===== src/rtl/pipeline_hazard_ctrl.sv =====
// Pipeline sequencing: load-use stalls, branch flush, halt handshake.
// Drives S1 update, per-stage clears and fetch PC hold/redirect.
module pipeline_hazard_ctrl #(
  parameter int PC_W  = 8,
  parameter int CNT_W = 16
) (
  input  logic             clk,
  input  logic             rst,
  input  logic [2:0]       num_Rm_1,
  input  logic [2:0]       num_Rn_1,
  input  logic [2:0]       num_Rd_1,
  input  logic [2:0]       used_RmRnRd_1,
  input  logic             write_2,
  input  logic [2:0]       writenum_2,
  input  logic             loads_2,
  input  logic             write_3,
  input  logic [2:0]       writenum_3,
  input  logic             loads_3,
  input  logic             do_delayed_B_4,
  input  logic [15:0]      delayed_B_4,
  input  logic             halt_req,
  output logic             halt_ack,
  output logic             update_1in,
  output logic [4:1]       rst_p,
  output logic             pc_hold,
  output logic             pc_load,
  output logic [PC_W-1:0]  pc_target,
  output logic [CNT_W-1:0] stall_cycles,
  output logic [CNT_W-1:0] flush_count
);

  typedef enum logic [1:0] {
    RUN,
    BRFLUSH,
    HALTED
  } state_t;

  state_t state, nxt;
  logic   hit_2, hit_3, haz;
  logic   inc_st, inc_fl;
  logic   unused_hi;

  assign unused_hi = ^delayed_B_4[15:PC_W];

  assign hit_2 =
    (used_RmRnRd_1[2] && num_Rm_1 == writenum_2) ||
    (used_RmRnRd_1[1] && num_Rn_1 == writenum_2) ||
    (used_RmRnRd_1[0] && num_Rd_1 == writenum_2);

  assign hit_3 =
    (used_RmRnRd_1[2] && num_Rm_1 == writenum_3) ||
    (used_RmRnRd_1[1] && num_Rn_1 == writenum_3) ||
    (used_RmRnRd_1[0] && num_Rd_1 == writenum_3);

  // ALU results are forwarded, so only loads stall
  assign haz = (loads_2 && write_2 && hit_2) ||
               (loads_3 && write_3 && hit_3);

  always_comb begin
    nxt        = state;
    update_1in = 1'b1;
    rst_p      = 4'b0000;
    pc_hold    = 1'b0;
    pc_load    = 1'b0;
    pc_target  = '0;
    halt_ack   = 1'b0;
    inc_st     = 1'b0;
    inc_fl     = 1'b0;
    if (!rst) begin
      update_1in = 1'b0;
      rst_p      = 4'b1111;
      pc_hold    = 1'b1;
    end else begin
      unique case (state)
        RUN: begin
          if (do_delayed_B_4) begin
            pc_load   = 1'b1;
            pc_target = delayed_B_4[PC_W-1:0];
            rst_p     = 4'b0111;
            nxt       = BRFLUSH;
            inc_fl    = 1'b1;
          end else if (haz) begin
            update_1in = 1'b0;
            pc_hold    = 1'b1;
            rst_p      = 4'b0010;
            inc_st     = 1'b1;
          end else if (halt_req) begin
            update_1in = 1'b0;
            pc_hold    = 1'b1;
            rst_p      = 4'b0010;
            nxt        = HALTED;
          end
        end
        // wrong-path word still on IR_in is dropped
        BRFLUSH: begin
          rst_p = 4'b0001;
          nxt   = RUN;
        end
        HALTED: begin
          halt_ack = 1'b1;
          if (do_delayed_B_4) begin
            pc_load   = 1'b1;
            pc_target = delayed_B_4[PC_W-1:0];
            rst_p     = 4'b0111;
            inc_fl    = 1'b1;
          end else begin
            update_1in = 1'b0;
            pc_hold    = 1'b1;
            rst_p      = 4'b0010;
            if (!halt_req) nxt = RUN;
          end
        end
        default: nxt = RUN;
      endcase
    end
  end

  always_ff @(posedge clk or negedge rst) begin
    if (!rst) begin
      state        <= RUN;
      stall_cycles <= '0;
      flush_count  <= '0;
    end else begin
      state <= nxt;
      if (inc_st && stall_cycles != '1)
        stall_cycles <= stall_cycles + 1'b1;
      if (inc_fl && flush_count != '1)
        flush_count <= flush_count + 1'b1;
    end
  end

endmodule


===== config.mk =====
export PLATFORM = asap7
export DESIGN_NAME = pipeline_hazard_ctrl
export DESIGN_NICKNAME = d
export VERILOG_FILES = /design/src/rtl/pipeline_hazard_ctrl.sv
export SDC_FILE = /design/constraint.sdc
export NUM_CORES = 1
export LEC_CHECK = 0
export BUFFER_PORTS_ARGS = -buffer_cell BUFx2_ASAP7_75t_R
export CORE_AREA = 1.5 1.5 9.2 9.4
export CORNER = BC
export DETAILED_ROUTE_END_ITERATION = 12
export DIE_AREA = 0 0 10.7 10.9
export PLACE_DENSITY = 0.83
export SYNTH_ARGS = -nofsm -noshare
export SYNTH_HDL_FRONTEND = slang
export SYNTH_SLANG_ARGS = --single-unit

===== constraint.sdc =====
# times in ps, capacitances in fF
create_clock -name clk -period 580 [get_ports clk]
set_input_delay 87 -clock clk [delete_from_list [all_inputs] [get_ports clk]]
set_output_delay 87 -clock clk [all_outputs]
set_load 0.5 [all_outputs]

**Word level (Yosys, flattened, before mapping)**

Cells that the tools add are included.
Widths: inputs -> output; s select.

- Register bits: 34
- Input port bits: 42

- Add/subtract/negate cells: 2
- Eq/ne operators: 14
- Muxes and demuxes: 35
- Reductions and logical operators: 20

Operators by type and width:

| cell | count |
|---|---|
| $add 16x1->16 const B | 2 |
| $ne 16x16->1 const B | 2 |
| $mux 8 | 3 |
| $eq 3x3->1 | 6 |
| $mux 1 | 18 |
| $mux 2 | 7 |
| $logic_and 1x1->1 | 12 |
| $pmux 3 s3 | 1 |
| $mux 3 | 2 |
| $ne 3x3->1 const B | 2 |
| $logic_or 1x1->1 | 5 |
| $reduce_and 5->1 | 1 |
| $mux 4 | 1 |
| $ne 2x2->1 const B | 2 |
| $pmux 1 s2 | 2 |
| $pmux 2 s2 | 1 |
| $eq 2x1->1 const B | 1 |
| $eq 2x2->1 const B | 1 |
| $logic_not 2->1 | 1 |
| $reduce_or 2->1 | 1 |

**Longest topological paths before layout**

Gate-level depths: netlist of run 1.

- Depth after elaboration: 11
- Depth in mapped cells: 7
- Mapped depth without buffers: 6

**Worst setup path before layout of run 1**

OpenSTA, ideal clock, no wires.

- Path kind: input port to output port
- Start point: input port writenum_2[1]
- End point: output port pc_hold
- Arrival: 216.9 ps
- Path slack: 276.1 ps
- Stages: 6
- Path buffers: 0
- Cell sequence: XNOR2x2 -> AND4x1 -> OR3x1 -> AO33x2 -> OA211x2 -> OR2x2

- Word-level cells in the longest chain between the ends: 10
- Elaborated cells on any way between the ends: 14
- Classes of those cells: eq/ne: 3; mux: 4; reduce/logical: 7

Ends and longest elaborated chain:

| item | line | RTL |
|---|---|---|
| from (decl) | 14 | `input logic [2:0] writenum_2,` |
| $eq 3x3->1, on equally long branches | 46, 47 |  |
| $logic_and 1x1->1, on equally long branches | 46, 47 |  |
| $logic_or 1x1->1 | 46 | `(used_RmRnRd_1[2] && num_Rm_1 == writenum_2) \|\|` |
| $logic_or 1x1->1 * | 47 | `(used_RmRnRd_1[1] && num_Rn_1 == writenum_2) \|\|` |
| $logic_and 1x1->1 * | 56 | `assign haz = (loads_2 && write_2 && hit_2) \|\|` |
| $logic_or 1x1->1 * | 56 |  |
| $mux 1 * | 82 | `end else if (haz) begin` |
| $mux 1 * | 76 | `if (do_delayed_B_4) begin` |
| $pmux 1 s2 * | 74 | `unique case (state)` |
| $mux 1 * | 69 | `if (!rst) begin` |
| to (decl) | 25 | `output logic pc_hold,` |

Mark *: on every way between the ends. The rest lies on a longest branch, timed or not.

**Worst setup path after layout of run 1**

Ends and elaborated chain as after synthesis.

==> flow_summary_export.csv, run 1 <==
group,metric,value,unit
run_status,status,"finished, final reports clean",
final_layout,n_fill_cell,300,
worst_setup_path,crit_chain,"BUFx2 > XNOR2x2 > AND4x1 > OR3x1 > AO33x2 > OA211x2 > OR2x2 > BUFx2",
timing,hold_viol_final,0,
clock_network,clock_latency,38,ps
route,antenna_left,0,
timing,slew_headroom,0.617,
logic_synthesis,synth_cell_types,25,
placed_design,dpl.hpwl,497,um
timing,fin_crit,339,ps
clock_network,cts_resized,0,
worst_setup_path,critPathMostFrequentCell,"BUFx2",
die,core-area,58.0,um^2
worst_setup_path,path_buf_inv,2,
hold_path,min_from,"stall_cycles[15]$_DFFE_PN0P_",
clock_network,clock-root-buffer,"BUFx2",
logic_synthesis,ys_seq_elements,34,
timing,rsz0062_at_grt,"false",
logic_synthesis,synth-warning-count,1,
power_and_ir_drop,power,334,uW
worst_setup_path,timing.rr.start,"flush_count[1]$_DFFE_PN0P_",
worst_setup_path,r2r_cells,6,
logic_synthesis,syn_avg_cell_area,0.143,um^2
power_and_ir_drop,p_leak,24.6,nW
timing,worst_pin_slew,122,ps
die,die_y,10.9,um
placed_design,pre_cts_slack,241,ps
worst_setup_path,r2r_slack,324,ps
logic_synthesis,synth_ff_type,"DFFASRHQNx1",
die,die_w,10.7,um
worst_setup_path,worstPathMaxFanout,3,
power_and_ir_drop,peakVddDrop,2.05,mV
global_route,grt_pass1_vias,2233,
timing,fmax,2.95,GHz
final_layout,diodes,0,
hold_path,hold-path-endpoint,"stall_cycles[15]$_DFFE_PN0P_",
route,routedWlPerCell,1.53,um
final_layout,fin_area,40.5,um^2
global_route,grt_pass1_wl,1000,um
timing,timing.final.crit_share,0.585,
die,die_area,117,um^2
clock_network,cts_htree_levels,2,
timing,timing.hold.ws,40.0,ps
clock_network,cts_made_buffers,5,
worst_setup_path,critPathMaxStageDelay,35,ps
clock_network,cts_tree,"done",
logic_synthesis,synth_cells,217,
global_route,overflow,0,
placed_design,portBuffers,81,
final_layout,post-route-util,0.699,
logic_synthesis,synth_area_leaders,"DFFASRHQNx1, XNOR2x2, INVx1, AND4x1, OR3x1",
logic_synthesis,synth-async-reset-ratio,1.00,
clock_network,clockBufferDepth,2,
final_layout,area_growth_syn_to_layout,30.6,%
worst_setup_path,cp.arrival,252,ps
timing,setup_ws,241,ps
placed_design,gp_congestion,0.521,
worst_setup_path,reg2reg_to,"flush_count[13]$_DFFE_PN0P_",
hold_path,hold_path.class,"reg -> reg",
logic_synthesis,synth.top_cell.area_share,0.415,
clock_network,clk_pin_slew_worst_paths,23,ps
route,drcViolationCount,0,
placed_design,dpl_cell_area,39.6,um^2
worst_setup_path,cp.required,493,ps
power_and_ir_drop,power.density,8230,nW/um^2
logic_synthesis,yosys.area.top_type,"DFFASRHQNx1",
hold_path,min_path_cells,1,
clock_network,postCtsSetupBuffers,0,
worst_setup_path,cp_top_family,"compound AO/OA/AOI/OAI gates",
worst_setup_path,end_kind,"primary output",
timing,slew_viol_final,0,
die,io_pins,90,
final_layout,layout.nets,375,
die,rows,28,
timing,finalSetupTns,0,ps
timing,finalSetupViolCount,0,
die,start_util,0.535,
logic_synthesis,synth_area,31.0,um^2
timing,skew,3.29,ps
logic_synthesis,yosysSeqAreaShare,0.415,
worst_setup_path,crit_slowest_cell,"AO33x2",
job,drv_cap,0,
worst_setup_path,critPathLaunch,"writenum_2[1]",
final_layout,layoutNonFillerInstCount,390,
route,wirelength,596,um
route,dr.pass1.iters,3,
placed_design,place_inst,382,
global_route,grt_max_degree,41,
clock_network,cts_sinks,34,
route,via_count,2288,
clock_network,cts_hold_buf,0,
route,drtIter0Drc,58,
worst_setup_path,critPathKind,"in -> out",
global_route,grt_util_all_layers,0.0652,
route,via_per_inst,5.87,
worst_setup_path,start_kind,"primary input",
final_layout,drive_gt1_frac,0.446,
-- kinds of logic (layout without fill, tap and decap cells) --
logic type      Yosys count  count (layout)  synth area share
compound gates           19              19            0.0672
buf+inv                  45             129            0.0686
flops                    34              34             0.415
other cells               1              34           0.00141
xor+xnor                 42              42             0.218
simple gates             76              76             0.230
-- state kept, by name, summed over array words and instances, names as in the netlist --
signal and flops:
state 2, flush_count 16, stall_cycles 16
-- metal layers --
layer	global-route usage	wire [um]	vias up
M1	-	-	906
M2	0.142	214	1173
M3	0.121	273	163
M4	0.0324	74	46
M5	0.0259	34	0
M6	0	0	0
M7	0	0	-
-- worst max path at each step --
stage	endpoint	slack [ps]	depth (start not counted)
floorplan	pc_hold	276	6
global placement	pc_hold	242	8
detailed placement	pc_hold	241	8
CTS	pc_hold	241	8
global route	pc_hold	237	8
finish	pc_hold	241	8
-- layout make-up --
type                       count  area, um^2  area share
multi-input combinational    137        16.0       0.394
sequential                    34        12.9       0.318
timing repair buffer          81        5.90       0.146
inverter                      40        1.75      0.0431
tap                           56        1.63      0.0403
tie                           34        1.49      0.0367
clock buffer                   7       0.831      0.0205
clock inverter                 1      0.0729     0.00180
-- cell usage after synthesis, types with 2 or more instances --
cell / instances
AND4x1: 14
OR2x2: 6
NOR2x1: 9
BUFx2: 4
AO21x1: 5
OA21x2: 2
AND2x2: 10
XNOR2x1: 2
AOI21x1: 2
OR5x1: 6
AND5x1: 2
NAND2x1: 2
INVx1: 40
AND3x1: 11
OR4x1: 3
OR3x1: 13
XNOR2x2: 40
DFFASRHQNx1: 34
OAI21x1: 6
-- placed cells by master (no fill, tap or decap), types with 3 or more instances in the layout --
cell,count
BUFx2,86
INVx1,40
XNOR2x2,40
DFFASRHQNx1,34
TIEHIx1,34
AND4x1,14
OR3x1,13
AND3x1,11
AND2x2,10
NOR2x1,9
OR2x2,6
OR5x1,6
OAI21x1,6
AO21x1,5
OR4x1,3
-- power breakdown --
group | total [mW] | leakage, nW | internal (mW) | switching, mW
logic | 0.138 | 19.8 | 0.0776 | 0.0606
clock network | 0.0661 | 0.723 | 0.0357 | 0.0304
registers | 0.129 | 4.10 | 0.105 | 0.0238
total | 0.334 | 24.6 | 0.219 | 0.115
Note: power is estimated with default switching activity, not from simulation.
==> inputs of run 2 (changes only) <==
--- a/config.mk
+++ b/config.mk
@@ -6,11 +6,11 @@
 export NUM_CORES = 1
 export LEC_CHECK = 0
 export BUFFER_PORTS_ARGS = -buffer_cell BUFx2_ASAP7_75t_R
-export CORE_AREA = 1.5 1.5 9.2 9.4
+export CORE_AREA = 1.5 1.5 9.9 10.1
 export CORNER = BC
 export DETAILED_ROUTE_END_ITERATION = 12
-export DIE_AREA = 0 0 10.7 10.9
-export PLACE_DENSITY = 0.83
+export DIE_AREA = 0 0 11.4 11.6
+export PLACE_DENSITY = 0.74
 export SYNTH_ARGS = -nofsm -noshare
 export SYNTH_HDL_FRONTEND = slang
 export SYNTH_SLANG_ARGS = --single-unit
==> constraint.sdc (replaced) <==
# times in ps, capacitances in fF
create_clock -name clk -period 295 [get_ports clk]
set_input_delay 44.25 -clock clk [delete_from_list [all_inputs] [get_ports clk]]
set_output_delay 44.25 -clock clk [all_outputs]
set_load 0.5 [all_outputs]
==> flow_summary_export.csv, run 2 (synthesis gave the netlist of run 1 again) <==
group,metric,value,unit
die,io_pins,90,
timing,worst_pin_slew,83.6,ps
clock_network,clock_latency,38,ps
final_layout,final_common_cell,"BUFx2",
final_layout,n_fill_cell,413,
worst_setup_path,cp-endpoint,"flush_count[13]$_DFFE_PN0P_",
worst_setup_path,cp.arrival,282,ps
die,rows,31,
worst_setup_path,end_kind,"flop",
final_layout,layout.nets,377,
die,die_w,11.4,um
run_status,status,"finished, final reports clean",
global_route,grt_pass1_vias,2257,
timing,skew,3.35,ps
worst_setup_path,r2r_slack,37,ps
die,core-area,70.1,um^2
timing,fmax,3.87,GHz
final_layout,drive_gt1_frac,0.449,
worst_setup_path,r2r_cells,6,
timing,slew_viol_final,0,
final_layout,fin_area,40.9,um^2
route,antenna_left,0,
placed_design,portBuffers,81,
worst_setup_path,timing.rr.start,"flush_count[1]$_DFFE_PN0P_",
final_layout,multi_input_area,16.0,um^2
power_and_ir_drop,power.density,16000,nW/um^2
placed_design,dpl.hpwl,521,um
timing,timing.final.crit_share,0.876,
placed_design,dpl_cell_area,39.9,um^2
clock_network,cts_resized,0,
worst_setup_path,start_kind,"flop",
worst_setup_path,reg2reg_to,"flush_count[13]$_DFFE_PN0P_",
timing,finalSetupViolCount,0,
final_layout,layout_common_cells,"BUFx2, INVx1, XNOR2x2, DFFASRHQNx1, TIEHIx1",
route,via_per_inst,5.80,
die,die_y,11.6,um
worst_setup_path,critPathKind,"reg -> reg",
final_layout,area_growth_syn_to_layout,31.7,%
timing,finalSetupTns,0,ps
timing,timing.hold.ws,12.1,ps
die,die_area,132,um^2
power_and_ir_drop,p_leak,24.6,nW
final_layout,diodes,0,
route,dr.pass1.iters,2,
clock_network,clock-root-buffer,"BUFx2",
route,drtIter0Drc,76,
final_layout,reg.largest.list,"flush_count x16, stall_cycles x16, state x2",
route,wirelength,627,um
global_route,grt_pass1_wl,1060,um
clock_network,clk_pin_slew_worst_paths,24,ps
final_layout,seqCellArea,12.9,um^2
worst_setup_path,cp.required,319,ps
power_and_ir_drop,peakVddDrop,4.34,mV
route,drcViolationCount,0,
route,via_count,2307,
clock_network,cts_sinks,34,
global_route,grt_max_degree,34,
worst_setup_path,critPathLaunch,"flush_count[1]$_DFFE_PN0P_",
global_route,overflow,0,
timing,slew_headroom,0.739,
hold_path,hold_path.class,"in -> async",
timing,fin_crit,258,ps
timing,hold_viol_final,0,
route,routedWlPerCell,1.58,um
clock_network,cts_htree_levels,2,
placed_design,gp_congestion,0.532,
clock_network,cts_tree,"done",
die,start_util,0.443,
timing,rsz0062_at_grt,"false",
clock_network,clockBufferDepth,2,
worst_setup_path,worstPathMaxFanout,10,
job,drv_cap,0,
clock_network,cts_made_buffers,5,
global_route,grt_util_all_layers,0.0599,
[run 2: worst min-delay path by stage]
stage / from / end / slack (ps) / depth (start not counted)
4_1_cts: rst / state[0]$_DFFE_PN0P_ / 11 / 2
2_1_floorplan: rst / flush_count[0]$_DFFE_PN0P_ / 27 / 0
3_5_place_dp: flush_count[15]$_DFFE_PN0P_ / flush_count[15]$_DFFE_PN0P_ / 40 / 1
6_report: rst / state[0]$_DFFE_PN0P_ / 12 / 2
5_1_grt: rst / state[0]$_DFFE_PN0P_ / 11 / 2
3_3_place_gp: stall_cycles[15]$_DFFE_PN0P_ / stall_cycles[15]$_DFFE_PN0P_ / 40 / 1
[run 2: repair_timing]
item,4_1_cts,5_1_grt
hold endpoints to repair,1,0
hold buffers,1,0
setup buffers,0,0
[run 2: layout make-up]
cell class | count | area share
tie | 34 | 0.0364
sequential | 34 | 0.315
multi-input combinational | 137 | 0.391
clock buffer | 8 | 0.0218
timing repair buffer | 83 | 0.148
inverter | 40 | 0.0428
tap | 62 | 0.0442
[run 2: where the power goes]
| group | total, mW | internal [mW] | leakage, nW | switching (mW) |
|---|---|---|---|---|
| logic | 0.274 | 0.153 | 19.9 | 0.121 |
| clock network | 0.125 | 0.0683 | 0.674 | 0.0571 |
| registers | 0.254 | 0.207 | 4.10 | 0.0472 |
| total | 0.654 | 0.429 | 24.6 | 0.225 |
[run 2: worst max-delay path, stage by stage, from the launching register on]
cell         delay (ps)
DFFASRHQNx1          55
OR4x1                40
OR5x1                50
OAI21x1              39
OR3x1                25
OR2x2                18
XNOR2x1              15
[run 2: stage by stage]
step | utilization | worst slack (ps) | instances | total power [mW]
floorplan | - | 62.7 | 250 | 0.454
global placement | 0.570 | 43.0 | 389 | 0.531
detailed placement | 0.570 | 42.4 | 389 | 0.536
CTS | 0.583 | 38.5 | 398 | 0.659
global route | 0.583 | 25.8 | 398 | 0.682
finish | 0.583 | 36.6 | 398 | 0.654
[run 2: layer usage]
metal / vias up / GRT usage / wire (um)
M5: 0 / 0.0241 / 37
M3: 135 / 0.123 / 301
M6: 0 / 0 / 0
M2: 1216 / 0.122 / 231
M1: 910 / - / -
M7: - / 0 / 0
M4: 46 / 0.0232 / 56
==> inputs of run 3 (changes only) <==
--- a/config.mk
+++ b/config.mk
@@ -10,7 +10,8 @@
 export CORNER = BC
 export DETAILED_ROUTE_END_ITERATION = 12
 export DIE_AREA = 0 0 11.4 11.6
-export PLACE_DENSITY = 0.74
+export PLACE_DENSITY = 0.76
+export SETUP_SLACK_MARGIN = 10.0
 export SYNTH_ARGS = -nofsm -noshare
 export SYNTH_HDL_FRONTEND = slang
 export SYNTH_SLANG_ARGS = --single-unit
==> flow_summary_export.csv, run 3 (synthesis gave the netlist of run 1 again) <==
group,metric,value,unit
run_status,status,"finished, final reports clean",
timing,worst_pin_slew,84.1,ps
worst_setup_path,timing.rr.start,"flush_count[1]$_DFFE_PN0P_",
hold_path,hold_path.class,"in -> async",
clock_network,cts_made_buffers,5,
route,via_per_inst,5.77,
route,dr.pass1.iters,2,
timing,rsz0062_at_grt,"false",
final_layout,diodes,0,
route,routedWlPerCell,1.55,um
final_layout,drive_gt1_frac,0.446,
route,wl_m4,66,um
worst_setup_path,reg2reg_to,"flush_count[13]$_DFFE_PN0P_",
clock_network,clk_pin_slew_worst_paths,21,ps
die,die_w,11.4,um
die,die_y,11.6,um
final_layout,area_growth_syn_to_layout,30.2,%
clock_network,clock_latency,37,ps
worst_setup_path,path_buf_inv,0,
worst_setup_path,end_kind,"flop",
final_layout,post-route-util,0.577,
clock_network,cts_tree,"done",
worst_setup_path,cp.required,318,ps
clock_network,cts_htree_levels,2,
worst_setup_path,cp-endpoint,"flush_count[13]$_DFFE_PN0P_",
clock_network,clockBufferDepth,2,
timing,fin_crit,256,ps
clock_network,cts_hold_buf,0,
worst_setup_path,crit_slowest_cell,"DFFASRHQNx1",
power_and_ir_drop,peakVddDrop,3.08,mV
final_layout,final_common_cell,"BUFx2",
worst_setup_path,r2r_cells,6,
die,core-area,70.1,um^2
placed_design,pre_cts_slack,42.1,ps
timing,fmax,3.90,GHz
global_route,overflow,0,
final_layout,layout.nets,376,
worst_setup_path,worstPathMaxFanout,10,
power_and_ir_drop,power.density,15100,nW/um^2
die,rows,31,
timing,slew_viol_final,0,
die,die_area,132,um^2
timing,slew_headroom,0.737,
placed_design,dpl_cell_area,39.9,um^2
route,wl_m2,228,um
global_route,grt_max_degree,38,
worst_setup_path,critPathLaunch,"flush_count[1]$_DFFE_PN0P_",
timing,timing.hold.ws,31.3,ps
timing,timing.final.crit_share,0.869,
worst_setup_path,critPathKind,"reg -> reg",
final_layout,reg.largest.list,"flush_count x16, stall_cycles x16, state x2",
route,wirelength,612,um
final_layout,layoutNonFillerInstCount,396,
worst_setup_path,cp_top_family,"simple AND/OR/NAND/NOR gates",
final_layout,layout_common_cells,"BUFx2, INVx1, XNOR2x2, DFFASRHQNx1, TIEHIx1",
clock_network,postCtsSetupBuffers,0,
placed_design,gp_congestion,0.525,
global_route,grt_pass1_vias,2218,
timing,hold_viol_final,0,
worst_setup_path,worstSetupPathDepth,6,
clock_network,cts_resized,0,
power_and_ir_drop,p_leak,24.2,nW
route,drtIter0Drc,61,
job,drv_cap,0,
clock_network,clock-root-buffer,"BUFx2",
timing,finalSetupViolCount,0,
global_route,grt_pass1_wl,1030,um
placed_design,place_inst,389,
final_layout,fin_area,40.4,um^2
clock_network,cts_sinks,34,
power_and_ir_drop,power,610,uW
worst_setup_path,cp.arrival,279,ps
worst_setup_path,r2r_slack,39,ps
route,via_count,2286,
timing,setup_ws,38.8,ps
worst_setup_path,crit_chain,"OR4x1 > OR5x1 > OAI21x1 > OR3x1 > OR2x2 > XNOR2x1",
route,route.m3.wl,277,um
global_route,grt_util_all_layers,0.0578,
timing,finalSetupTns,0,ps
worst_setup_path,start_kind,"flop",
die,start_util,0.443,
placed_design,dpl.hpwl,519,um
placed_design,portBuffers,81,
timing,skew,2.81,ps
final_layout,n_fill_cell,408,
die,io_pins,90,
route,antenna_left,0,
route,drcViolationCount,0,
worst_setup_path,critPathMaxStageDelay,54,ps
## run 3: cell types whose count changed in the layout (fill, tap and decap cells not counted), sizes merged
cell,change
BUF,-2
## run 3: worst min path at each step
stage	endpoint	slack, ps	depth (start not counted)
floorplan	flush_count[0]$_DFFE_PN0P_	27	0
global placement	flush_count[15]$_DFFE_PN0P_	39	1
detailed placement	flush_count[15]$_DFFE_PN0P_	40	1
CTS	flush_count[8]$_DFFE_PN0P_	34	2
global route	flush_count[14]$_DFFE_PN0P_	32	2
finish	flush_count[14]$_DFFE_PN0P_	31	2
## run 3: worst reg2reg max path, stage delays in order, from the launching register on
cell and delay (ps):
DFFASRHQNx1 54, OR4x1 40, OR5x1 51, OAI21x1 39
OR3x1 25, OR2x2 18, XNOR2x1 16
## run 3: where the power goes
group / total, mW / switching (mW) / internal, mW
clock network: 0.0840 / 0.0525 / 0.0315
logic: 0.272 / 0.119 / 0.153
registers: 0.254 / 0.0469 / 0.207
## run 3: layout make-up
type	instances	area [um^2]	area share
Clock buffer	7	0.510	0.0126
Tap cell	62	1.81	0.0447
Inverter	40	1.75	0.0433
Timing Repair Buffer	82	5.99	0.148
Sequential cell	34	12.9	0.319
Tie cell	34	1.49	0.0368
Multi-Input combinational cell	137	16.0	0.395
## run 3: layer usage
layer / track usage / share of wire
M4: 0.0279 / 0.11
M6: 0 / 0
M7: 0 / 0
M2: 0.119 / 0.37
M3: 0.110 / 0.45
M5: 0.0275 / 0.065
